==> src/rtl/id_ex_stage.sv <==
// ID/EX pipeline register with operand forwarding from EX/MEM and MEM/WB.
// Operands resolved at capture; held operands pick up MEM/WB writes while stalled.
module id_ex_stage #(
  parameter int unsigned DATA_W = 16,
  parameter int unsigned REG_AW = 4
) (
  input  logic              CLK,
  input  logic              RST,
  input  logic              stall_i,
  input  logic              flush_i,
  input  logic              valid_i,
  input  logic [7:0]        ctrl_i,
  input  logic [DATA_W-1:0] imm_i,
  input  logic [REG_AW-1:0] rdreg1_i,
  input  logic [REG_AW-1:0] rdreg2_i,
  input  logic [DATA_W-1:0] rdata1_i,
  input  logic [DATA_W-1:0] rdata2_i,
  input  logic [REG_AW-1:0] wrreg_i,
  input  logic              regwrite_i,
  input  logic              exmem_regwrite_i,
  input  logic [REG_AW-1:0] exmem_wrreg_i,
  input  logic [DATA_W-1:0] exmem_data_i,
  input  logic              memwb_regwrite_i,
  input  logic [REG_AW-1:0] memwb_wrreg_i,
  input  logic [DATA_W-1:0] memwb_data_i,
  output logic              valid_o,
  output logic [DATA_W-1:0] opa_o,
  output logic [DATA_W-1:0] opb_o,
  output logic [DATA_W-1:0] imm_o,
  output logic [7:0]        ctrl_o,
  output logic [REG_AW-1:0] wrreg_o,
  output logic              regwrite_o,
  output logic [REG_AW-1:0] rs1_o,
  output logic [REG_AW-1:0] rs2_o
);

  logic [DATA_W-1:0] opa_fwd_c;
  logic [DATA_W-1:0] opb_fwd_c;
  logic              opa_refresh_c;
  logic              opb_refresh_c;

  // Forward mux for incoming operands: EX/MEM beats MEM/WB beats the register heap.
  always_comb begin
    opa_fwd_c = rdata1_i;
    opb_fwd_c = rdata2_i;
    if (exmem_regwrite_i && (exmem_wrreg_i == rdreg1_i)) begin
      opa_fwd_c = exmem_data_i;
    end else if (memwb_regwrite_i && (memwb_wrreg_i == rdreg1_i)) begin
      opa_fwd_c = memwb_data_i;
    end
    if (exmem_regwrite_i && (exmem_wrreg_i == rdreg2_i)) begin
      opb_fwd_c = exmem_data_i;
    end else if (memwb_regwrite_i && (memwb_wrreg_i == rdreg2_i)) begin
      opb_fwd_c = memwb_data_i;
    end
  end

  // Held operand refresh: only a live instruction tracks the heap write port.
  always_comb begin
    opa_refresh_c = valid_o && memwb_regwrite_i && (memwb_wrreg_i == rs1_o);
    opb_refresh_c = valid_o && memwb_regwrite_i && (memwb_wrreg_i == rs2_o);
  end

  // Pipeline register: reset > flush > stall > capture.
  always_ff @(posedge CLK) begin
    if (!RST || flush_i) begin
      valid_o    <= 1'b0;
      opa_o      <= '0;
      opb_o      <= '0;
      imm_o      <= '0;
      ctrl_o     <= '0;
      wrreg_o    <= '0;
      regwrite_o <= 1'b0;
      rs1_o      <= '0;
      rs2_o      <= '0;
    end else if (stall_i) begin
      if (opa_refresh_c) opa_o <= memwb_data_i;
      if (opb_refresh_c) opb_o <= memwb_data_i;
    end else begin
      valid_o    <= valid_i;
      opa_o      <= opa_fwd_c;
      opb_o      <= opb_fwd_c;
      imm_o      <= imm_i;
      ctrl_o     <= ctrl_i;
      wrreg_o    <= wrreg_i;
      regwrite_o <= valid_i && regwrite_i;
      rs1_o      <= rdreg1_i;
      rs2_o      <= rdreg2_i;
    end
  end

endmodule

==> config.mk <==
export PLATFORM = asap7
export DESIGN_NAME = id_ex_stage
export DESIGN_NICKNAME = d
export VERILOG_FILES = /design/src/rtl/id_ex_stage.sv
export SDC_FILE = /design/constraint.sdc
export NUM_CORES = 1
export LEC_CHECK = 0
export BUFFER_PORTS_ARGS = -buffer_cell BUFx4_ASAP7_75t_R
export CELL_PAD_IN_SITES_DETAIL_PLACEMENT = 1
export CELL_PAD_IN_SITES_GLOBAL_PLACEMENT = 2
export CORE_ASPECT_RATIO = 1.25
export CORE_MARGIN = 1
export CORE_UTILIZATION = 33
export CORNER = WC
export DETAILED_ROUTE_END_ITERATION = 8
export PLACE_DENSITY = 0.87
export SETUP_SLACK_MARGIN = 30.0
export SYNTH_ARGS = -nofsm -noshare
export SYNTH_HDL_FRONTEND = slang
export SYNTH_SLANG_ARGS = --single-unit
==> constraint.sdc <==
# times in ps, capacitances in fF
create_clock -name CLK -period 567 [get_ports CLK]
set_input_delay 113.4 -clock CLK [delete_from_list [all_inputs] [get_ports CLK]]
set_output_delay 113.4 -clock CLK [all_outputs]
set_load 10 [all_outputs]
* Yosys cells after proc, flatten, opt, wreduce, memory -nomap -nowiden
Cells that the tools add are included.
** Word-level totals
- Word-level logic and storage cells :: 35
- Register bits after elaboration :: 70
- Bits of input ports :: 116
- Output and inout port bits :: 70
** Operators by class
- Reductions and logical operators :: 10
- Muxes and demuxes :: 8
- Eq/ne operators :: 8
** Operators with widths (number)
- 16-bit 2-to-1 mux :: 8
- 4-bit equality test :: 6
- 1-bit logical AND :: 8
- 2-bit by 1-bit inequality test with 1-bit output (second input constant) :: 2
- 1-bit logical NOT :: 1
- 1-bit logical OR :: 1

* Longest topological paths before layout
Gate-level depths: netlist of the first run.
- Depth in word-level cells :: 5
- Mapped depth :: 8
- Depth with buffers taken out :: 6

* Worst setup path before layout of the first run
Ideal clock, no wire load.
- Path type :: register -> register
- From :: register valid_o
- To :: register opb_o[10]
- Setup slack :: 162.7 ps
- Path buffers :: 2
- Data required time :: 538.9 ps
- Library setup time :: 28.1 ps
- Arrival :: 376.2 ps
- Period minus slack after synthesis :: 404.3 ps
- Stages on the path, launching flop included :: 9
- Cells stage by stage :: DFFHQNx1 -> INVx2 -> NAND2x1 -> OR5x1 -> BUFx6f -> BUFx6f -> NAND2x1 -> OA211x2 -> AO21x2
** Between the ends
- Word-level cells in the longest chain between the ends :: 3
** RTL lines
- start: declaration :: line 26 : output logic valid_o,
- start signal: assignment :: line 80 : valid_o <= valid_i;
- 1-bit logical AND (2 in a row) :: line 61 : opb_refresh_c = valid_o && memwb_regwrite_i && (memwb_wrreg_i == rs2_o);
- 2-bit by 1-bit inequality test with 1-bit output (no line)
- end signal: assignment :: line 78 : if (opb_refresh_c) opb_o <= memwb_data_i;
- end signal: assignment :: line 82 : opb_o <= opb_fwd_c;
- end: declaration :: line 28 : output logic [DATA_W-1:0] opb_o,
No other way between the ends.
A chain may end at the register's enable or synchronous reset.

* Worst setup path after layout of the first run
- From :: register rs2_o[2]
- To :: register opb_o[4]
** Between the ends
- Word-level cells in the longest chain between the ends :: 3
** RTL lines
- start: declaration :: line 34 : output logic [REG_AW-1:0] rs2_o
- start signal: assignment :: line 88 : rs2_o <= rdreg2_i;
- 4-bit equality test :: line 61
- 1-bit logical AND :: line 61
- 2-bit by 1-bit inequality test with 1-bit output (no line)
No other way between the ends.

==> out/qor.csv, run 1 <==
stage,metric,value,unit
status,status,"complete, no violations",
power,net switching power,0.09168,mW
place,dpl cells,764,
floorplan,DIE WIDTH,14.59,um
route,antenna-violating nets left,0,
run,max_cap viols,0,
timing,final hold vios,0,
layout,antenna diode count,0,
timing,fmax,2377,MHz
clock_network,total CTS buffers,9,
logic_synthesis,ys flop type,DFFHQNx1,
timing,RSZ-0062 raised after global routing,false,
logic_synthesis,top post-synthesis cells by area,"DFFHQNx1 (31%), OA211x2 (13%), AO221x1 (7.1%)",
layout,most frequent cells in the layout,"BUFx4 (194), INVx1 (74), OA211x2 (73)",
power,clock group share of total power,0.301,
place,Post-DP HPWL,1.406,mm
floorplan,Initial Util,0.3389,
floorplan,io pins,186,
clock_network,Clock Latency Late Sink,94,ps
power,final total power,0.2978,mW
timing,post-layout min period,420.7,ps
logic_synthesis,syn avg cell area,0.1217,sq um
route,Vias/cell,6.845,
power,Power Internal,0.2049,mW
setup_path,slowest CP cell,DFFHQNx1,
floorplan,Die Y,17.73,um
setup_path,"Arr. time, crit path",495,ps
setup_path,Worst setup EP type,flop,
setup_path,cell family with most CP delay,simple AND/OR/NAND/NOR gates,
timing,Clock Skews,4.724,ps
layout,"most common cell after layout, fill and taps aside",BUFx4,
route,drt wl/cell,2.362,um
place,global placement routability congestion,0.5563,
power,PwrDens,3605,nW/um^2
timing,setup TNS,0,ps
clock_network,hold buffers post-CTS,0,
layout,P&R area growth vs syn,26.47,%
power,Leakage,1237,nW
layout,Post-Layout Cell Count,780,
place,Port Buf Inserts,185,
setup_path,Bufs and invs on worst path,1,
clock_network,Worst-path clk slew,38,ps
layout,fraction of layout cells with a size suffix above 1,0.6411,
floorplan,row cnt,57,
clock_network,Clock Tree Root,BUFx4,
floorplan,die area,258.6,sq um
timing,Max Transition Viols Final,0,
global_route,first-pass GRT wire length,2.799,mm
logic_synthesis,sequential-to-total area share from yosys stat,0.3124,
timing,fin crit share,0.7420,
setup_path,crit-path max cell delay,94,ps
logic_synthesis,Mapped Area,65.33,sq um
layout,Layout Nets,777,
clock_network,post-CTS resize count,0,
logic_synthesis,yosys warns,1,
setup_path,crit path launch type,flop,
route,1st-pass router iterations,4,
logic_synthesis,share of flip-flops with an asynchronous set or reset,0,
power,sequential power share,0.412,
clock_network,# clock sinks,70,
clock_network,Clock Tree Buf Depth,2,
setup_path,Setup CP Type,flop to flop,
setup_path,Critical Path RT,641,ps
logic_synthesis,unique cell type count in the Yosys netlist,26,
power,switching share of power,0.3078,
route,Via Count,5339,
global_route,gr ovfl total,0,
timing,Max-Slew Margin vs Limit,0.3418,
clock_network,H-tree lvl count,3,
power,worst-case vdd ir drop,1.196,mV
power,Logic pwr share,0.287,
global_route,gr usage total,0.08621,
clock_network,CTS tree,built,
global_route,vias in the first global route,5248,
clock_network,Post CTS Setup Buffer Count,0,
setup_path,crit path cell chain,XNOR2x1 > OR5x1 > BUFx3 > NAND2x1 > OA211x2 > AO21x1,
setup_path,Worst Path Max Fanout,32,
logic_synthesis,Syn Nets,653,
floorplan,core area,192.8,sq um
logic_synthesis,Mapped Cells,537,
route,"wirelength, routed",1.842,mm
global_route,largest net degree at the start of global routing,41,
timing,Worst Tran Pin Value,210.6,ps
hold_path,type of the worst min-delay path,input pin to flop,
route,DRC,0,
route,Iteration-0 DRC Markers,135,
timing,setup violators final,0,
logic_synthesis,Synth Register Bits,70,
logic_synthesis,Yosys top cell area share,0.3124,
logic_synthesis,"area leader, netlist",DFFHQNx1,
## cells in the mapped netlist (9+ instances only)
| master | instances |
|---|---|
| XNOR2x1 | 9 |
| OR2x2 | 37 |
| OA211x2 | 73 |
| AND2x2 | 34 |
| OA21x2 | 32 |
| INVx1 | 74 |
| NAND2x1 | 37 |
| DFFHQNx1 | 70 |
| BUFx2 | 61 |
| AO21x2 | 30 |
| AO221x1 | 32 |
## power groups by stage
stage	sequential, mW	clock (mW)	combinational [mW]
after detailed placement	0.128	0	0.0858
after floorplan	0.127	0	0.0587
after global routing	0.123	0.0936	0.0889
after CTS	0.123	0.0905	0.0861
after global placement	0.128	0	0.0852
final	0.123	0.0895	0.0855
## sequential cells by signal, summed over array words and instances, names as in the netlist
| name | cells |
|---|---|
| imm_o | 16 |
| opa_o | 16 |
| opb_o | 16 |
| ctrl_o | 8 |
| rs1_o | 4 |
| rs2_o | 4 |
| wrreg_o | 4 |
| regwrite_o | 1 |
| valid_o | 1 |
## cells by family (layout without fill, tap and decap cells)
group           after synthesis  after routing  synth area share
xor+xnor                     17             17           0.04374
compound gates              175            175            0.3138
flops                        70             70            0.3124
buf+inv                     156            285            0.1658
simple gates                119            119            0.1642
## per-stage QoR
stage	setup slack [ps]	util	area, sq um	hold slack, ps
finish	146.3	0.4285	82.62	94.29
detailed placement	81.24	0.4185	80.69	114.0
floorplan	162.7	-	65.33	147.4
CTS	152.9	0.4285	82.62	90.27
global route	134.1	0.4285	82.62	87.11
global placement	85.85	0.4185	80.69	114.0
## path summary, 6_finish.rpt
| check | start | end | slack, ps | cells after the start |
|---|---|---|---|---|
| hold / removal | exmem_data_i[4] | opb_o[4] | 94 | 3 |
| setup reg to reg | rs2_o[2] | opb_o[4] | 146 | 6 |
| setup / recovery | rs2_o[2] | opb_o[4] | 146 | 6 |
| hold reg to reg | ctrl_o[2] | ctrl_o[2] | 114 | 2 |
## cell type report
class                      count  area [sq um]
clock buffer                  11         1.473
clock inverter                 5        0.4666
fill                        1237         110.2
inverter                      79         3.558
multi-input combinational    311         34.09
sequential                    70         20.41
tap                          114         3.324
timing repair buffer         190         19.30
## routing by layer
| layer | vias up | GRT usage | routed length [um] |
|---|---|---|---|
| M5 | 0 | 0.04296 | 114 |
| M7 | - | 0 | 0 |
| M6 | 0 | 0 | 0 |
| M1 | 2025 | - | - |
| M2 | 2844 | 0.1804 | 673 |
| M4 | 96 | 0.04400 | 240 |
| M3 | 374 | 0.1589 | 814 |
## worst min-delay path, stage by stage
cell	delay (ps)
BUFx4	35
OA21x2	35
AO21x1	29
No activity file was read; power rests on OpenSTA's default activity.
==> run 2: changes to the inputs <==
CORE_UTILIZATION = 31   (was 33)
PLACE_DENSITY = 0.83   (was 0.87)
clock period = 400 ps   (was 567 ps; I/O delays follow)
==> out/qor.csv, run 2 (synthesized netlist as in run 1, its figures left out) <==
stage,metric,value,unit,change
status,status,"complete, no violations",,
clock_network,H-tree lvl count,3,,unchanged
setup_path,r2r setup slk,8,ps,-138 ps
timing,post-layout min period,392.1,ps,-28.64 ps
place,dpl cells,782,,+2.4%
clock_network,Worst-path clk slew,38,ps,about the same
route,antenna-violating nets left,0,,unchanged
setup_path,Critical Path RT,474,ps,-168 ps
layout,most frequent cells in the layout,"BUFx4 (190), INVx1 (73), OA211x2 (73)",,
floorplan,row cnt,59,,+3.5%
global_route,vias in the first global route,5437,,+3.6%
route,Via Count,5389,,+0.94%
layout,antenna diode count,0,,unchanged
hold_path,Hold EP,opb_o[5],,
setup_path,Worst setup EP type,flop,,
timing,Max Transition Viols Final,0,,unchanged
setup_path,Bufs and invs on worst path,1,,unchanged
route,DRC,0,,unchanged
place,Place WS,-20.52,ps,-101.8 ps
place,Port Buf Inserts,185,,unchanged
run,max_cap viols,0,,unchanged
place,global placement routability congestion,0.5630,,+1.2%
layout,P&R area growth vs syn,30.89,%,
power,net switching power,0.1297,mW,+42%
route,Iteration-0 DRC Markers,100,,-26%
place,DP Area,82.83,sq um,+2.7%
global_route,gr ovfl total,0,,unchanged
layout,post-layout instance area,85.51,sq um,+3.5%
timing,final hold vios,0,,unchanged
clock_network,Clock Latency Late Sink,95,ps,about the same
setup_path,crit path launch type,flop,,
layout,fraction of layout cells with a size suffix above 1,0.6623,,+0.02112
setup_path,FF-to-FF End,opb_o[4],,
floorplan,DIE WIDTH,14.98,um,+2.7%
route,"wirelength, routed",1.913,mm,+3.9%
setup_path,Crit path depth,6,,unchanged
layout,post-layout util,0.4159,,-0.01261
global_route,first-pass GRT wire length,2.891,mm,+3.3%
timing,fin crit share,0.9801,,+0.2382
floorplan,die area,273.2,sq um,+5.6%
timing,Max-Slew Margin vs Limit,0.3691,,+0.02736
setup_path,"Arr. time, crit path",466,ps,-29 ps
hold_path,type of the worst min-delay path,input pin to flop,,
setup_path,cell family with most CP delay,simple AND/OR/NAND/NOR gates,,
setup_path,reg2reg path depth,6,,unchanged
timing,setup violators final,0,,unchanged
setup_path,crit-path max cell delay,95,ps,+2 ps
global_route,gr usage total,0.08500,,-0.001207
timing,Worst Tran Pin Value,201.9,ps,-8.755 ps
power,clock group share of total power,0.336,,+0.035
power,switching share of power,0.2881,,-0.01971
timing,Clock Skews,5.984,ps,+1.260 ps
floorplan,io pins,186,,unchanged
clock_network,Clock Tree Root,BUFx4,,
route,drt wl/cell,2.394,um,+1.4%
route,1st-pass router iterations,5,,+1
setup_path,crit path cell chain,XNOR2x1 > OR5x1 > BUFx6f > NAND2x1 > OA211x2 > AO21x1,,
clock_network,# clock sinks,70,,unchanged
setup_path,Reg-to-Reg Start,rs2_o[2],,
power,Leakage,1313,nW,+6.1%
power,PwrDens,5266,nW/um^2,+46%
layout,"most common cell after layout, fill and taps aside",BUFx4,,
floorplan,Die Y,18.23,um,+2.8%
timing,fmax,2551,MHz,+7.3%
setup_path,Worst Path Max Fanout,22,,-31%
floorplan,core area,205.6,sq um,+6.6%
place,Post-DP HPWL,1.468,mm,+4.4%
hold_path,cell depth of the worst min-delay path,3,,unchanged
hold_path,hold_sp,exmem_data_i[5],,
timing,RSZ-0062 raised after global routing,true,,
global_route,largest net degree at the start of global routing,39,,-4.9%
timing,Fin Hold WS,61.72,ps,-32.57 ps
layout,Layout Nets,792,,+1.9%
setup_path,Setup CP Type,flop to flop,,
clock_network,Clock Tree Buf Depth,2,,unchanged
floorplan,Initial Util,0.3178,,-0.02108
power,worst-case vdd ir drop,1.721,mV,+44%
layout,largest registers,"imm_o: 16 flops, opa_o: 16 flops, opb_o: 16 flops",,
clock_network,CTS tree,built,,
power,sequential power share,0.387,,-0.025
layout,Post-Layout Cell Count,799,,+2.4%
setup_path,slowest CP cell,DFFHQNx1,,
clock_network,total CTS buffers,9,,unchanged
route,Vias/cell,6.745,,-1.5%
power,Logic pwr share,0.277,,-0.010
power,Power Internal,0.3192,mW,+56%
timing,Final Worst Setup Slack,7.941,ps,-138.4 ps
run 2: metal layers:
metal,wire (um),share of wire,vias to the layer above,track usage
M3,866,0.45,393,0.1670
M7,0,0,-,0
M6,0,0,0,0
M1,-,-,2053,-
M4,239,0.12,91,0.04532
M5,102,0.053,0,0.03020
M2,704,0.37,2852,0.1747
run 2: cell type report:
type / count / area, sq um
Fill cell: 1288 / 120.1
Timing Repair Buffer: 205 / 21.16
Tap cell: 118 / 3.441
Multi-Input combinational cell: 311 / 34.55
Inverter: 79 / 3.587
Clock buffer: 14 / 2.187
Sequential cell: 70 / 20.41
Clock inverter: 2 / 0.1750
run 2: power groups by stage:
stage          clock network, mW  logic (mW)  registers (mW)
6_report                   0.151       0.125           0.174
5_1_grt                    0.158       0.130           0.175
4_1_cts                    0.152       0.125           0.175
3_5_place_dp                   0       0.125           0.181
3_3_place_gp                   0       0.124           0.181
2_1_floorplan                  0      0.0832           0.181
run 2: worst max path at each step:
stage                startpoint  endpoint  slack (ps)
5_1_grt                rs2_o[1]  opb_o[5]          -3
3_3_place_gp   memwb_wrreg_i[2]  opb_o[4]         -14
6_report               rs2_o[2]  opb_o[4]           8
2_1_floorplan           valid_o  opa_o[3]          17
3_5_place_dp   memwb_wrreg_i[2]  opb_o[4]         -21
4_1_cts                rs2_o[2]  opb_o[4]          12
run 2: per-stage QoR:
stage                     setup TNS, ps  power [mW]
final                                 0      0.4503
after global routing             -4.277      0.4619
after CTS                             0      0.4519
after detailed placement         -501.1      0.3059
after global placement           -365.7      0.3047
after floorplan                       0      0.2638
run 2: repair_timing:
action                     CTS  global route
pin swaps                    0             4
hold buffers                 0             0
gates resized for setup      1             8
gates cloned                 0             0
setup buffers                1             0
setup endpoints to repair   32            36
run 2: worst register-to-register path: cells and delay by family, from the launching register on:
family,cells,stage delay [ps]
AO/OA/AOI/OAI,2,67
flip-flops,1,95
XOR/XNOR,1,39
AND/OR/NAND/NOR,2,121
buffers and inverters,1,51
==> run 3: changes to the inputs <==
ABC_AREA = 1   (was not set)
CORE_UTILIZATION = 32   (was 31)
==> out/qor.csv, run 3 <==
stage,metric,value,unit,change
status,status,"complete, no violations",,
power,Logic pwr share,0.312,,+0.035
place,global placement routability congestion,0.5548,,-1.5%
global_route,first-pass GRT wire length,3.219,mm,+11%
logic_synthesis,"area leader, netlist",DFFHQNx1,,
clock_network,Clock Tree Root,BUFx4,,
floorplan,Die Y,18.78,um,+3.0%
route,"wirelength, routed",2.082,mm,+8.8%
place,Port Buf Inserts,185,,unchanged
route,antenna-violating nets left,0,,unchanged
floorplan,die area,289.7,sq um,+6.1%
power,Power Internal,0.3111,mW,-2.6%
clock_network,CTS tree,built,,
floorplan,Initial Util,0.3269,,+0.009099
floorplan,core area,220.6,sq um,+7.3%
floorplan,io pins,186,,unchanged
setup_path,Bufs and invs on worst path,2,,+1
setup_path,slowest CP cell,DFFHQNx1,,
timing,setup violators final,0,,unchanged
setup_path,Critical Path RT,474,ps,about the same
power,clock group share of total power,0.319,,-0.017
timing,Worst Tran Pin Value,127.4,ps,-74.44 ps
setup_path,Worst setup EP type,flop,,
logic_synthesis,unique cell type count in the Yosys netlist,23,,-12%
logic_synthesis,ys flop type,DFFHQNx1,,
power,final total power,0.4667,mW,+3.6%
setup_path,crit path launch type,flop,,
logic_synthesis,Synth Register Bits,70,,unchanged
power,net switching power,0.1542,mW,+19%
timing,Final Worst Setup Slack,42.76,ps,+34.82 ps
power,worst-case vdd ir drop,2.143,mV,+25%
setup_path,reg2reg path depth,7,,+1
global_route,vias in the first global route,6085,,+12%
timing,fmax,2799,MHz,+9.7%
clock_network,hold buffers post-CTS,0,,unchanged
clock_network,total CTS buffers,9,,unchanged
route,drt wl/cell,2.273,um,-5.1%
logic_synthesis,Yosys top cell area share,0.2831,,-0.02932
logic_synthesis,"count leader, synth",INVx1,,
floorplan,DIE WIDTH,15.43,um,+2.9%
route,length of routed M3 wiring,1.036,mm,+20%
clock_network,Clock Latency Late Sink,95,ps,about the same
power,Leakage,1347,nW,+2.6%
timing,Max-Slew Margin vs Limit,0.6017,,+0.2326
layout,fraction of layout cells with a size suffix above 1,0.4660,,-0.1963
route,WL M2,737,um,+4.7%
logic_synthesis,syn avg cell area,0.1196,sq um,-1.7%
hold_path,type of the worst min-delay path,input pin to flop,,
clock_network,# clock sinks,70,,unchanged
route,Iteration-0 DRC Markers,47,,-53%
logic_synthesis,Syn Nets,719,,+10%
route,wire length on M4,223,um,-6.7%
route,1st-pass router iterations,4,,-1
setup_path,Crit path depth,7,,+1
layout,most frequent cells in the layout,"BUFx4 (192), INVx1 (111), AOI21x1 (100)",,
setup_path,crit path cell chain,BUFx3 > AND2x2 > OR3x1 > BUFx6f > NOR3x1 > AOI21x1 > AOI21x1,,
layout,P&R area growth vs syn,35.19,%,
setup_path,cell family with most CP delay,simple AND/OR/NAND/NOR gates,,
timing,post-layout min period,357.2,ps,-34.82 ps
place,Post-DP HPWL,1.647,mm,+12%
timing,Max Transition Viols Final,0,,unchanged
logic_synthesis,Mapped Area,72.10,sq um,+10%
power,switching share of power,0.3305,,+0.04238
clock_network,Clock Tree Buf Depth,2,,unchanged
layout,largest registers,"imm_o: 16 flops, opa_o: 16 flops, opb_o: 16 flops",,
logic_synthesis,share of flip-flops with an asynchronous set or reset,0,,unchanged
route,top layer in use,M5,,
timing,RSZ-0062 raised after global routing,true,,
clock_network,Worst-path clk slew,42,ps,+4 ps
hold_path,cell depth of the worst min-delay path,4,,+1
place,Place WS,2.141,ps,+22.66 ps
power,sequential power share,0.368,,-0.019
layout,"most common cell after layout, fill and taps aside",BUFx4,,
layout,antenna diode count,0,,unchanged
global_route,gr ovfl total,0,,unchanged
timing,Clock Skews,7.016,ps,+1.032 ps
route,Via Count,5816,,+7.9%
setup_path,crit-path max cell delay,90,ps,-5 ps
timing,final hold vios,0,,unchanged
floorplan,row cnt,61,,+3.4%
clock_network,H-tree lvl count,3,,unchanged
logic_synthesis,sequential-to-total area share from yosys stat,0.2831,,-0.02932
setup_path,Setup CP Type,flop to flop,,
route,DRC,0,,unchanged
logic_synthesis,yosys warns,1,,unchanged
setup_path,cell mode on critical path,AOI21x1,,
logic_synthesis,Post-synth top cells,"INVx1 (113), AOI21x1 (100), OA21x2 (72)",,
setup_path,Worst Path Max Fanout,16,,-27%
route,Vias/cell,6.349,,-5.9%
timing,fin crit share,0.8931,,-0.08704
logic_synthesis,top post-synthesis cells by area,"DFFHQNx1 (28%), AOI21x1 (16%), OAI21x1 (11%)",,
timing,setup TNS,0,ps,unchanged
global_route,gr usage total,0.08871,,+0.003706
run,max_cap viols,0,,unchanged
logic_synthesis,Mapped Cells,603,,+12%
setup_path,"Arr. time, crit path",432,ps,-34 ps
layout,Layout Nets,905,,+14%
global_route,largest net degree at the start of global routing,44,,+13%
power,PwrDens,4788,nW/um^2,-9.1%
==> run 3: cell types whose count changed after synthesis, moves of 32 or more <==
cell | previous run | this run
AOI21x1 | 0 | 100
OA211x2 | 73 | 0
OAI21x1 | 0 | 66
OA21x2 | 32 | 72
INVx1 | 74 | 113
OR2x2 | 37 | 0
AO221x1 | 32 | 0
NOR3x1 | 2 | 34
==> run 3: cell type report <==
class | count | area [sq um]
Fill cell | 1468 | 123.1
Tap cell | 122 | 3.558
Sequential cell | 70 | 20.41
Multi-Input combinational cell | 378 | 43.57
Clock buffer | 11 | 1.793
Clock inverter | 5 | 0.5395
Inverter | 116 | 5.176
Timing Repair Buffer | 214 | 22.42
==> run 3: tightest hold or removal path: cells and delay by family <==
kind / cells / cell delay [ps]
compound gates: 3 / 39
buf+inv: 1 / 34
==> run 3: metrics by stage <==
stage,utilization,hold WS [ps],cell area (sq um),cells
global placement,0.4291,99.94,94.65,897
floorplan,-,117.6,72.33,603
detailed placement,0.4291,100.6,94.65,897
finish,0.4419,32.85,97.47,916
CTS,0.4404,29.85,97.15,915
global route,0.4419,26.82,97.47,916
==> run 3: cells by family after synthesis <==
kind of cell           synth area share
AND/OR/NAND/NOR                  0.1846
XOR/XNOR                        0.04671
buffers and inverters            0.1126
AO/OA/AOI/OAI                    0.3729
flip-flops                       0.2831
==> run 3: repair_timing <==
item                       CTS  global route
resized for setup            0             8
setup buffers                2             0
cloned                       0             1
setup endpoints to repair   11            19
==> run 3: power by group through the flow <==
| stage | Sequential, mW | Combinational, mW | Clock [mW] |
|---|---|---|---|
| after global placement | 0.179 | 0.145 | 0 |
| after detailed placement | 0.179 | 0.146 | 0 |
| after floorplan | 0.179 | 0.0977 | 0 |
| after CTS | 0.172 | 0.146 | 0.151 |
| after global routing | 0.172 | 0.152 | 0.157 |
| final | 0.172 | 0.146 | 0.149 |
==> run 3: path summary, 6_finish.rpt <==
path,start,slack [ps],endpoint
max,rs2_o[0],43,opb_o[8]
min,stall_i,33,opb_o[5]
max reg2reg,rs2_o[0],43,opb_o[8]
min reg2reg,imm_o[12],100,imm_o[12]
==> run 3: per-layer routing <==
layer,GRT usage,up-vias
M1,-,2308
M2,0.1721,3079
M3,0.1902,342
M4,0.04584,87
M5,0.02291,0
M6,0,0
M7,0,-
